**src/rtl/skullfet_bist_pkg.sv**
```systemverilog
// Shared types and constants for the SkullFET cell BIST sequencer.
package skullfet_bist_pkg;

  typedef enum logic [1:0] {IDLE, SETTLE, SAMPLE, DONE} state_t;

  localparam logic [15:0] LFSR_POLY = 16'hB400;
  localparam logic [15:0] LFSR_SEED = 16'hACE1;

  // Width of a counter that must hold the values 0..n-1, never narrower than one bit.
  function automatic int idx_width(input int n);
    return (n <= 2) ? 1 : $clog2(n);
  endfunction

endpackage

```
**src/rtl/skullfet_bist_lfsr.sv**
```systemverilog
// 16-bit right-shifting Galois LFSR that produces the BIST stimulus sequence.
module skullfet_bist_lfsr
  import skullfet_bist_pkg::*;
(
  input  logic        clk,
  input  logic        rst,
  input  logic        load,
  input  logic        step,
  output logic [15:0] state,
  output logic [15:0] next
);

  assign next = state[0] ? ((state >> 1) ^ LFSR_POLY) : (state >> 1);

  always_ff @(posedge clk) begin
    if (rst || load) begin
      state <= LFSR_SEED;
    end else if (step) begin
      state <= next;
    end
  end

endmodule

```
**src/rtl/skullfet_bist.sv**
```systemverilog
// BIST sequencer driving pseudo-random vectors into SkullFET inverter/NAND cells.
// Define SKULLFET_BIST_FAIL_CAPTURE_EN to add first-failure capture outputs.
module skullfet_bist
  import skullfet_bist_pkg::*;
#(
  parameter int                NUM_CH       = 4,
  parameter logic [NUM_CH-1:0] CH_NAND_MASK = 4'b1010,
  parameter int                NUM_VEC      = 256,
  parameter int                SETTLE_CYC   = 4,
  parameter int                CNT_W        = 16
) (
  input  logic              wb_clk_i,
  input  logic              wb_rst_i,
  input  logic              start_i,
  output logic              busy_o,
  output logic              done_o,
  output logic              pass_o,
  output logic [NUM_CH-1:0] cell_a_o,
  output logic [NUM_CH-1:0] cell_b_o,
  input  logic [NUM_CH-1:0] cell_y_i,
  input  logic [2:0]        err_sel_i,
  output logic [CNT_W-1:0]  err_cnt_o
`ifdef SKULLFET_BIST_FAIL_CAPTURE_EN
  ,
  output logic              fail_seen_o,
  output logic [15:0]       fail_vec_o,
  output logic [2:0]        fail_ch_o
`endif
);

  localparam int VW = idx_width(NUM_VEC);
  localparam int TW = idx_width(SETTLE_CYC);
  localparam logic [CNT_W-1:0] CNT_MAX = '1;

  state_t            state;
  logic [VW-1:0]     vec_idx;
  logic [TW-1:0]     timer;
  logic [CNT_W-1:0]  err_cnt [NUM_CH];
  logic [15:0]       lfsr_q, lfsr_next;
  logic              start_ok, last_vec;
  logic [NUM_CH-1:0] expected, mismatch;
  logic              unused_lfsr_bits;

  function automatic logic [NUM_CH-1:0] vec_a(input logic [15:0] v);
    return v[NUM_CH-1:0];
  endfunction

  function automatic logic [NUM_CH-1:0] vec_b(input logic [15:0] v);
    return v[NUM_CH+7:8] & CH_NAND_MASK;
  endfunction

  assign start_ok = start_i && ((state == IDLE) || (state == DONE));
  assign last_vec = (vec_idx == VW'(NUM_VEC - 1));

  skullfet_bist_lfsr u_lfsr (
    .clk   (wb_clk_i),
    .rst   (wb_rst_i),
    .load  (start_ok),
    .step  ((state == SAMPLE) && !last_vec),
    .state (lfsr_q),
    .next  (lfsr_next)
  );

  // Only a slice of the LFSR feeds the cells; the rest is intentionally dropped.
  assign unused_lfsr_bits = ^{lfsr_q, lfsr_next};

  // Inverter channels force their B term to 1 so the NAND form collapses to ~A.
  assign expected = ~(cell_a_o & (cell_b_o | ~CH_NAND_MASK));
  assign mismatch = cell_y_i ^ expected;

  always_ff @(posedge wb_clk_i) begin
    if (wb_rst_i) begin
      state    <= IDLE;
      vec_idx  <= '0;
      timer    <= '0;
      busy_o   <= 1'b0;
      done_o   <= 1'b0;
      cell_a_o <= '0;
      cell_b_o <= '0;
      for (int i = 0; i < NUM_CH; i++) err_cnt[i] <= '0;
    end else begin
      case (state)
        IDLE, DONE: begin
          if (start_i) begin
            for (int i = 0; i < NUM_CH; i++) err_cnt[i] <= '0;
            cell_a_o <= vec_a(LFSR_SEED);
            cell_b_o <= vec_b(LFSR_SEED);
            vec_idx  <= '0;
            timer    <= TW'(SETTLE_CYC - 1);
            busy_o   <= 1'b1;
            done_o   <= 1'b0;
            state    <= SETTLE;
          end
        end
        SETTLE: begin
          if (timer == '0) state <= SAMPLE;
          else             timer <= timer - 1'b1;
        end
        SAMPLE: begin
          for (int i = 0; i < NUM_CH; i++) begin
            if (mismatch[i] && (err_cnt[i] != CNT_MAX)) err_cnt[i] <= err_cnt[i] + 1'b1;
          end
          if (last_vec) begin
            cell_a_o <= '0;
            cell_b_o <= '0;
            busy_o   <= 1'b0;
            done_o   <= 1'b1;
            state    <= DONE;
          end else begin
            cell_a_o <= vec_a(lfsr_next);
            cell_b_o <= vec_b(lfsr_next);
            vec_idx  <= vec_idx + 1'b1;
            timer    <= TW'(SETTLE_CYC - 1);
            state    <= SETTLE;
          end
        end
        default: state <= IDLE;
      endcase
    end
  end

  always_comb begin
    pass_o = (state == DONE);
    for (int i = 0; i < NUM_CH; i++) begin
      if (err_cnt[i] != '0) pass_o = 1'b0;
    end
  end

  always_comb begin
    err_cnt_o = '0;
    for (int i = 0; i < NUM_CH; i++) begin
      if (err_sel_i == 3'(i)) err_cnt_o = err_cnt[i];
    end
  end

`ifdef SKULLFET_BIST_FAIL_CAPTURE_EN
  logic [2:0] first_ch;

  // Scanning downward leaves the lowest mismatching channel as the winner.
  always_comb begin
    first_ch = '0;
    for (int i = NUM_CH - 1; i >= 0; i--) begin
      if (mismatch[i]) first_ch = 3'(i);
    end
  end

  always_ff @(posedge wb_clk_i) begin
    if (wb_rst_i || start_ok) begin
      fail_seen_o <= 1'b0;
      fail_vec_o  <= '0;
      fail_ch_o   <= '0;
    end else if ((state == SAMPLE) && (|mismatch) && !fail_seen_o) begin
      fail_seen_o <= 1'b1;
      fail_vec_o  <= 16'(vec_idx);
      fail_ch_o   <= first_ch;
    end
  end
`endif

endmodule

```
**config.mk**
```make
export PLATFORM = asap7
export DESIGN_NAME = skullfet_bist
export DESIGN_NICKNAME = d
export VERILOG_FILES = /design/src/rtl/skullfet_bist_pkg.sv /design/src/rtl/skullfet_bist_lfsr.sv /design/src/rtl/skullfet_bist.sv
export SDC_FILE = /design/constraint.sdc
export NUM_CORES = 1
export LEC_CHECK = 0
export BUFFER_PORTS_ARGS = -buffer_cell BUFx4_ASAP7_75t_R
export CAP_MARGIN = 10
export CORE_ASPECT_RATIO = 0.75
export CORE_MARGIN = 1
export CORE_UTILIZATION = 27
export CORNER = BC
export CTS_BUF_LIST = BUFx4_ASAP7_75t_R BUFx8_ASAP7_75t_R BUFx16f_ASAP7_75t_R
export DETAILED_ROUTE_END_ITERATION = 8
export GPL_TIMING_DRIVEN = 0
export PLACE_DENSITY = 0.52
export SLEW_MARGIN = 5
export SYNTH_ARGS = -nofsm -noshare
export SYNTH_HDL_FRONTEND = slang
export SYNTH_SLANG_ARGS = --single-unit
```
**constraint.sdc**
```tcl
# times in ps, capacitances in fF
create_clock -name wb_clk_i -period 382 [get_ports wb_clk_i]
set_clock_uncertainty 20 [all_clocks]
set_input_delay 19.1 -clock wb_clk_i [delete_from_list [all_inputs] [get_ports wb_clk_i]]
set_output_delay 19.1 -clock wb_clk_i [all_outputs]
set_load 5 [all_outputs]
```
Word-level counts from Yosys, hierarchy flattened
Memory sizes are Yosys's and may differ from the RTL's. Index checks and enable logic that the tools add are counted.

Equality and inequality tests: 16. Muxes and demuxes: 62. Shifts and indexed selects: 0. Order comparisons: 0. Multiply operators: 0. Bitwise logic cells: 12. Reduce and logical (&&, ||, !) cells: 23. $add $sub $neg: 6. Divide/modulo/power cells: 0.

Operator list (count): 2-to-1 mux 16 bit (13); adder 16 x 1 -> 16 bit (second input constant) (4); inequality test 16 bit (second input constant) (4); nonzero test 16 bit (4); 2-to-1 mux 1 bit (30); 2-to-1 mux 4 bit (4); 2-to-1 mux 8 bit (2); case mux 4 bit (2 select lines) (2); case mux 8 bit (2 select lines) (1); 2-to-1 mux 2 bit (6); case mux 2 bit (3 select lines) (2); inequality test 2 bit (second input constant) (5); AND reduction 3 bit (3); adder 8 x 1 -> 8 bit (second input constant) (1); equality test 8 bit (second input constant) (1); OR 1 bit (8); equality test 3 x 2 -> 1 bit (second input constant) (2); logical AND 1 bit (6); AND 4 bit (1); equality test 2 bit (second input constant) (2); zero test 2 bit (2); inverter 3 -> 4 bit (1); inverter 4 bit (1); case mux 1 bit (2 select lines) (2); other kinds (10) (12).

Word-level logic and storage cells: 128. Memory bits (read-only): 0. Memories kept: 1. Bits in writable memories: 64. Latch bits: 0. Register bits after elaboration: 38. Input bits: 10. Output and inout port bits: 27.

Memory list: err_cnt (words 4, width 16, read ports 4, clocked after memory_dff 0, wr ports 4, RTL line skullfet_bist.sv:38) `logic [CNT_W-1:0] err_cnt [NUM_CH];`.

Depth between registers and ports, before layout
Gate-level depths: netlist (run 1).

Depth in word-level cells: 9. Mapped depth: 8. Gate-level depth less buffers: 5.

Modules after synthesis
Synthesis (run 1) repeated with hierarchy kept, for this count alone.

Cells, all modules: 682. Area total of the unflattened synthesis: 84.097 µm².

Modules (own cells, without submodules): skullfet_bist (area each 72.885 µm², sequential area each 24.494 µm², instances 1, cells each 588); skullfet_bist_lfsr (area each 11.212 µm², sequential area each 4.666 µm², instances 1, cells each 94).

Least setup slack after synthesis (run 1)
OpenSTA, ideal clock, no wires.

Path kind: flip-flop to flip-flop. Start point: memory err_cnt[1][3]. End point: memory err_cnt[1][2]. Data arrival time: 206.0 ps. Required time: 346.7 ps. Library setup time: 15.3 ps. Period minus slack after synthesis: 241.3 ps. Buffers on the path: 2. Setup slack: 140.7 ps. Stages on the path, launching flop included: 8. Path through: DFFHQNx1 OR5x1 BUFx6f OR2x2 BUFx6f OAI21x1 AND2x4 AO32x2.

RTL lines (RTL line): from (decl) (skullfet_bist.sv:38).

Worst setup path in the final report (run 1)
Start point: register state[1]. End point: output port pass_o.

Longest elaborated chain between the ends: 5.

RTL lines: from (decl) (RTL line skullfet_bist.sv:35) `state_t state;`; from (signal assigned) (RTL line skullfet_bist.sv:73) `state <= IDLE;`; from (signal assigned) (RTL line skullfet_bist.sv:92) `state <= SETTLE;`; from (signal assigned) (RTL line skullfet_bist.sv:96) `if (timer == '0) state <= SAMPLE;`; equality test 2 bit (RTL line skullfet_bist.sv:123) `pass_o = (state == DONE);`; 2-to-1 mux 1 bit (4 in series) (RTL line skullfet_bist.sv:125) `if (err_cnt[i] != '0) pass_o = 1'b0;`; to (decl) (RTL line skullfet_bist.sv:17) `output logic pass_o,`.

No other way between the ends.

==> flow_summary.yaml, run 1 <==
route:
  drt_iter0_drc: 191
  wl_per_cell_um: 2.59
  wirelength_um: 2220
  avgViaCountPerCell: 7.94
  ant_nets: 0
  dr.pass1.iters: 4
  vias: 6821
  drc_errors: 0
critical_path:
  critPathMaxFanout: 9
  arrival_ps: 258
  worstSetupStartpointType: "flip-flop"
  r2r_cells: 5
  r2r_start: "err_cnt[1][12]"
  r2r_slack_ps: 121
  worstSetupStartpoint: "state[1]"
  timing.rr.end: "err_cnt[1][3]"
  path_class: "flip-flop to primary output"
  cpMaxStageDelayCell: "DFFHQNx1"
  crit_top_cell: "AND4x1"
  crit_path_end_kind: "primary output"
  cp_cell_sequence: "BUFx3 > INVx2 > AND4x1 > AND5x1 > AND4x1 > AND4x1 > BUFx4"
  required_ps: 343
  cp_num_buf_inv: 3
  max_stage_delay_ps: 38
  critical-path-top-delay-family: "simple AND/OR/NAND/NOR gates"
clock_network:
  clkTransAtPathRegs_ps: 26
  clockBufferDepth: 2
  root_buffer: "BUFx4"
  cts_hold_buf: 7
  cts_tree: "done"
  cts_resized: 0
  htree_levels: 3
  cts_post_setup_buffers_inserted: 0
  cts_made_buffers: 9
  clock_latency_ps: 54
  cts_num_sinks: 100
die:
  fp.dieH_um: 17.5
  start_util_pct: 27.7
  chipWidth_um: 22.6
  dieArea_um2: 395
  num_rows: 56
  core_area_um2: 311
  pin_count: 37
grt:
  gr-total-overflow: 0
  grt_pass1_wl_um: 3310
  grt_max_degree: 21
  grt_pass1_vias: 5803
  track_usage_pct: 6.75
hold_path:
  worstHoldPathCells: 5
  min_from: "cell_y_i[0]"
  min_to: "err_cnt[0][14]"
  hp-class: "primary input to flip-flop"
pwr:
  pwr-share-comb_pct: 27.1
  p_leak_nw: 61.6
  ir_worst_vdd_mv: 2.55
  p_int_w: 0.000636
  power.net_switching_w: 0.000345
  power_density_nw_per_um2: 10300
  clkPwrFrac_pct: 25.7
  p_seq_share_pct: 47.2
  power.share.switching_pct: 35.1
synth:
  synth_common_cells: "100 x DFFHQNx1, 70 x INVx1, 58 x AO21x1"
  yosysSeqAreaShare_pct: 33.9
  syn-cell-area_um2: 86.1
  synth_largest_area_cell: "DFFHQNx1"
  ys.flop_type: "DFFHQNx1"
  syn-instance-count: 691
  synth.most_common_cell: "DFFHQNx1"
  synth_seq_cells: 100
  async_flop_share_pct: 0
  synth.top_cell.area_share_pct: 33.9
  avgSynthCellArea_um2: 0.125
  netlist_top_cells_area: "DFFHQNx1 34%, AO21x1 5.9%, OA21x2 5.7%, OAI21x1 4.6%, OAI22x1 4.4%"
  ys_warn_count: 1
  yosysUniqueCellTypes: 41
finish:
  final_area_um2: 95.5
  num_antenna_cells: 0
  syn2layout_area_growth_pct: 10.8
  regArea_um2: 29.2
  nets: 752
  multi_input_area_um2: 49.5
  nFillCells: 1430
  drive_above_1_share_pct: 34.4
timing:
  rsz0062_at_grt: "no"
  slew_headroom_pct: 79.1
  drv_slew: 0
  finalCritPeriodShare_pct: 77.7
  setup_viol: 0
  final-hold-violation-count: 0
  period_needed_ps: 297
  tightest_slew_ps: 66.9
  tns_ps: 0
  fmax_ghz: 3.37
placement:
  post-dp-hpwl_um: 1660
  numPortBuffers: 32
  placed_area_um2: 92.7
  place_congestion: 0.590
run:
  drv_cap: 0
status:
  status: "finished clean"
-- stage by stage --
stage	hold WS, ps	instances	worst slack, ps	total power (W)	util, %
6_report	3.02	859	85.3	0.000981	30.7
5_1_grt	0.873	859	73.9	0.00101	30.7
4_1_cts	0.274	859	82.2	0.000987	30.7
3_5_place_dp	16.6	836	123	0.000742	29.8
3_3_place_gp	16.0	836	123	0.000742	29.8
2_1_floorplan	12.3	692	141	0.000693	-
-- worst register-to-register path, stage by stage (launching register included) --
cell and delay (ps):
DFFHQNx1 57, OR5x1 50, OR4x2 37, OAI21x1 33
AND2x4 29, AO32x2 27
-- layout make-up --
| cell class | instances | area share [%] |
|---|---|---|
| buffer | 54 | 4.49 |
| clock buffer | 9 | 0.962 |
| tie | 2 | 0.0916 |
| clock inverter | 7 | 1.37 |
| multi-input combinational | 465 | 51.9 |
| sequential | 100 | 30.5 |
| timing repair buffer | 39 | 3.96 |
| inverter | 71 | 3.27 |
| tap | 112 | 3.42 |
-- layout by cell type, fill, tap and decap left out, drive strengths merged, types with 22 or more instances in the layout --
| cell | Yosys | layout |
|---|---|---|
| AO21 | 58 | 58 |
| OR2 | 22 | 22 |
| OAI21 | 34 | 34 |
| NAND2 | 27 | 27 |
| INV | 71 | 76 |
| OAI22 | 26 | 26 |
| OR3 | 40 | 40 |
| OA21 | 48 | 48 |
| BUF | 54 | 102 |
| OA211 | 25 | 25 |
| AND2 | 27 | 27 |
| DFFHQN | 100 | 100 |
-- power groups by stage --
stage          sequential [W]  clock [W]  combinational [W]
2_1_floorplan        0.000474          0           0.000219
3_3_place_gp         0.000480          0           0.000262
3_5_place_dp         0.000479          0           0.000262
4_1_cts              0.000463   0.000259           0.000265
5_1_grt              0.000465   0.000270           0.000277
6_report             0.000463   0.000252           0.000266
-- cell families (layout without fill, tap and decap cells) --
| group | after synthesis | in the layout | share of synthesized area (%) |
|---|---|---|---|
| other | 1 | 2 | 0.0508 |
| DFF | 100 | 100 | 33.9 |
| xor gates and xnor gates | 11 | 11 | 2.06 |
| and+or+nand+nor | 210 | 210 | 23.1 |
| AOI/OAI and AO/OA | 244 | 244 | 32.3 |
| buffers and inverters | 125 | 180 | 8.60 |
-- flip-flops by register name (all words and copies together) (netlist names) --
signal / flops
err_cnt: 64
u_lfsr.state: 16
vec_idx: 8
cell_a_o: 4
cell_b_o: 2
state: 2
timer: 2
busy_o: 1
done_o: 1
-- per-layer routing --
metal	routed length, um	share of wire (%)	global-route usage, %	vias up
M1	-	-	-	2599
M2	1050	47	18.1	3811
M3	963	43	11.7	344
M4	156	7.0	1.80	67
M5	53	2.4	1.51	0
M6	0	0	0	0
M7	0	0	0	-
-- worst max-delay path by stage --
stage                    endpoint  slack [ps]  cells past startpoint
finish                     pass_o          85                      7
CTS                        pass_o          82                      7
detailed placement  err_cnt[1][2]         123                      7
global placement    err_cnt[1][2]         123                      7
floorplan           err_cnt[1][2]         141                      7
global route               pass_o          74                      7
Power figures use the tool's default switching activity.
==> run 2: changes to the inputs <==
Clock period 382 ps to 290 ps, I/O delays scaled along.
==> flow_summary.yaml, run 2 (synthesis gave the netlist of run 1 again) <==
clock_network:
  cts_tree: "done"
  clkTransAtPathRegs_ps: 26
  clock_latency_ps: 54
  cts_num_sinks: 100
  clockBufferDepth: 2
  htree_levels: 3
  cts_made_buffers: 9
  root_buffer: "BUFx4"
grt:
  grt_pass1_wl_um: 3310
  grt_max_degree: 21
  gr-total-overflow: 0
  busiest_layer: "M2"
  track_usage_pct: 6.75
  use_m3_pct: 11.7
  groute.layer.m2.usage_pct: 18.1
  grt_use_m4_pct: 1.80
  grt_pass1_vias: 5809
finish:
  mostFrequentLayoutCell: "DFFHQNx1"
  reg_top3: "err_cnt x64, u_lfsr.state x16, vec_idx x8"
  nets: 756
  mostFrequentLayoutCells: "99 x DFFHQNx1, 70 x INVx1, 58 x AO21x1"
  syn2layout_area_growth_pct: 11.4
  final_cells: 863
  top_register: "err_cnt"
  final_area_um2: 95.9
  largest_reg_flops: 64
  num_antenna_cells: 0
  drive_above_1_share_pct: 34.9
route:
  wirelength_um: 2220
  dr.pass1.iters: 4
  m4WireLength_um: 142
  vias: 6749
  wl_per_cell_um: 2.57
  avgViaCountPerCell: 7.82
  m3_length_um: 966
  drt_iter0_drc: 188
  drt-m2-wl_um: 1060
  drc_errors: 0
  ant_nets: 0
status:
  status: "finished clean"
timing:
  period_needed_ps: 278
  final-hold-violation-count: 0
  tightest_slew_ps: 67.3
  setup_ws_ps: 11.9
  finalCritPeriodShare_pct: 95.9
  slew_headroom_pct: 79.0
  rsz0062_at_grt: "no"
  tns_ps: 0
  setup_viol: 0
  drv_slew: 0
  fmax_ghz: 3.60
pwr:
  p_leak_nw: 62.3
  ir_worst_vdd_mv: 3.37
  power_density_nw_per_um2: 13500
critical_path:
  crit_path_end_kind: "primary output"
  cp_cell_sequence: "BUFx3 > AND4x1 > AND5x1 > AND5x1 > AND4x1 > BUFx4f"
  max_stage_delay_ps: 39
  arrival_ps: 244
  worstSetupStartpointType: "flip-flop"
  cpMaxStageDelayCell: "DFFHQNx1"
  critPathMaxFanout: 7
  required_ps: 256
  path_class: "flip-flop to primary output"
placement:
  post-dp-hpwl_um: 1660
  place_congestion: 0.590
  numPortBuffers: 32
  placed_area_um2: 92.7
  placed_cells: 836
  post-place-ws_ps: 31.4
die:
  core_area_um2: 311
  num_rows: 56
  dieArea_um2: 395
  fp.dieH_um: 17.5
  start_util_pct: 27.7
  pin_count: 37
  chipWidth_um: 22.6
hold_path:
  hp-class: "primary input to flip-flop"
run:
  drv_cap: 0
==> run 2: where the power goes <==
group          total, W  internal (W)  switching, W
clock          0.000332      0.000104      0.000228
sequential     0.000611      0.000574     0.0000370
combinational  0.000356      0.000166      0.000190
total           0.00130      0.000844      0.000455
==> run 2: per-layer routing <==
layer  vias up  part of all wire, %
M7           -                    0
M1        2607                    -
M5           2                  2.4
M6           0                    0
M3         321                   43
M4          72                  6.4
M2        3747                   48
==> run 2: final cells by class <==
class | instances | area, um2
buffer | 54 | 4.37
inverter | 71 | 3.15
tap | 112 | 3.27
clock inverter | 7 | 1.31
fill | 1428 | 215
sequential | 100 | 29.2
multi-input combinational | 465 | 49.5
timing repair buffer | 43 | 4.13
tie | 2 | 0.0875
clock buffer | 9 | 0.919
==> run 2: repair_timing <==
action,in CTS,in global routing
cloned,0,0
hold buffers,8,0
setup buffers,0,3
setup endpoints to repair,1,1
endpoints found under the hold margin,28,0
resized for setup,2,5
==> run 2: path summary, 6_finish.rpt <==
kind	endpoint	depth (start not counted)	slack (ps)	startpoint
max	pass_o	6	12	err_cnt[3][9]
max reg2reg	err_cnt[1][3]	5	29	err_cnt[1][12]
min	err_cnt[3][10]	5	2	cell_y_i[3]
min reg2reg	vec_idx[3]	1	17	vec_idx[3]
==> run 2: critical path, delay by kind of cell (launching register included) <==
| kind | cells | cell delay, ps |
|---|---|---|
| and+or+nand+nor | 4 | 112 |
| DFF | 1 | 39 |
| buffers and inverters | 2 | 36 |
==> run 2: through the flow <==
stage,util (%),power (W),hold slack (ps)
after floorplan,-,0.000913,7.66
after global placement,29.8,0.000977,16.0
after detailed placement,29.8,0.000977,16.6
after CTS,30.7,0.00130,0.186
after global routing,30.8,0.00134,1.14
final,30.8,0.00130,2.13
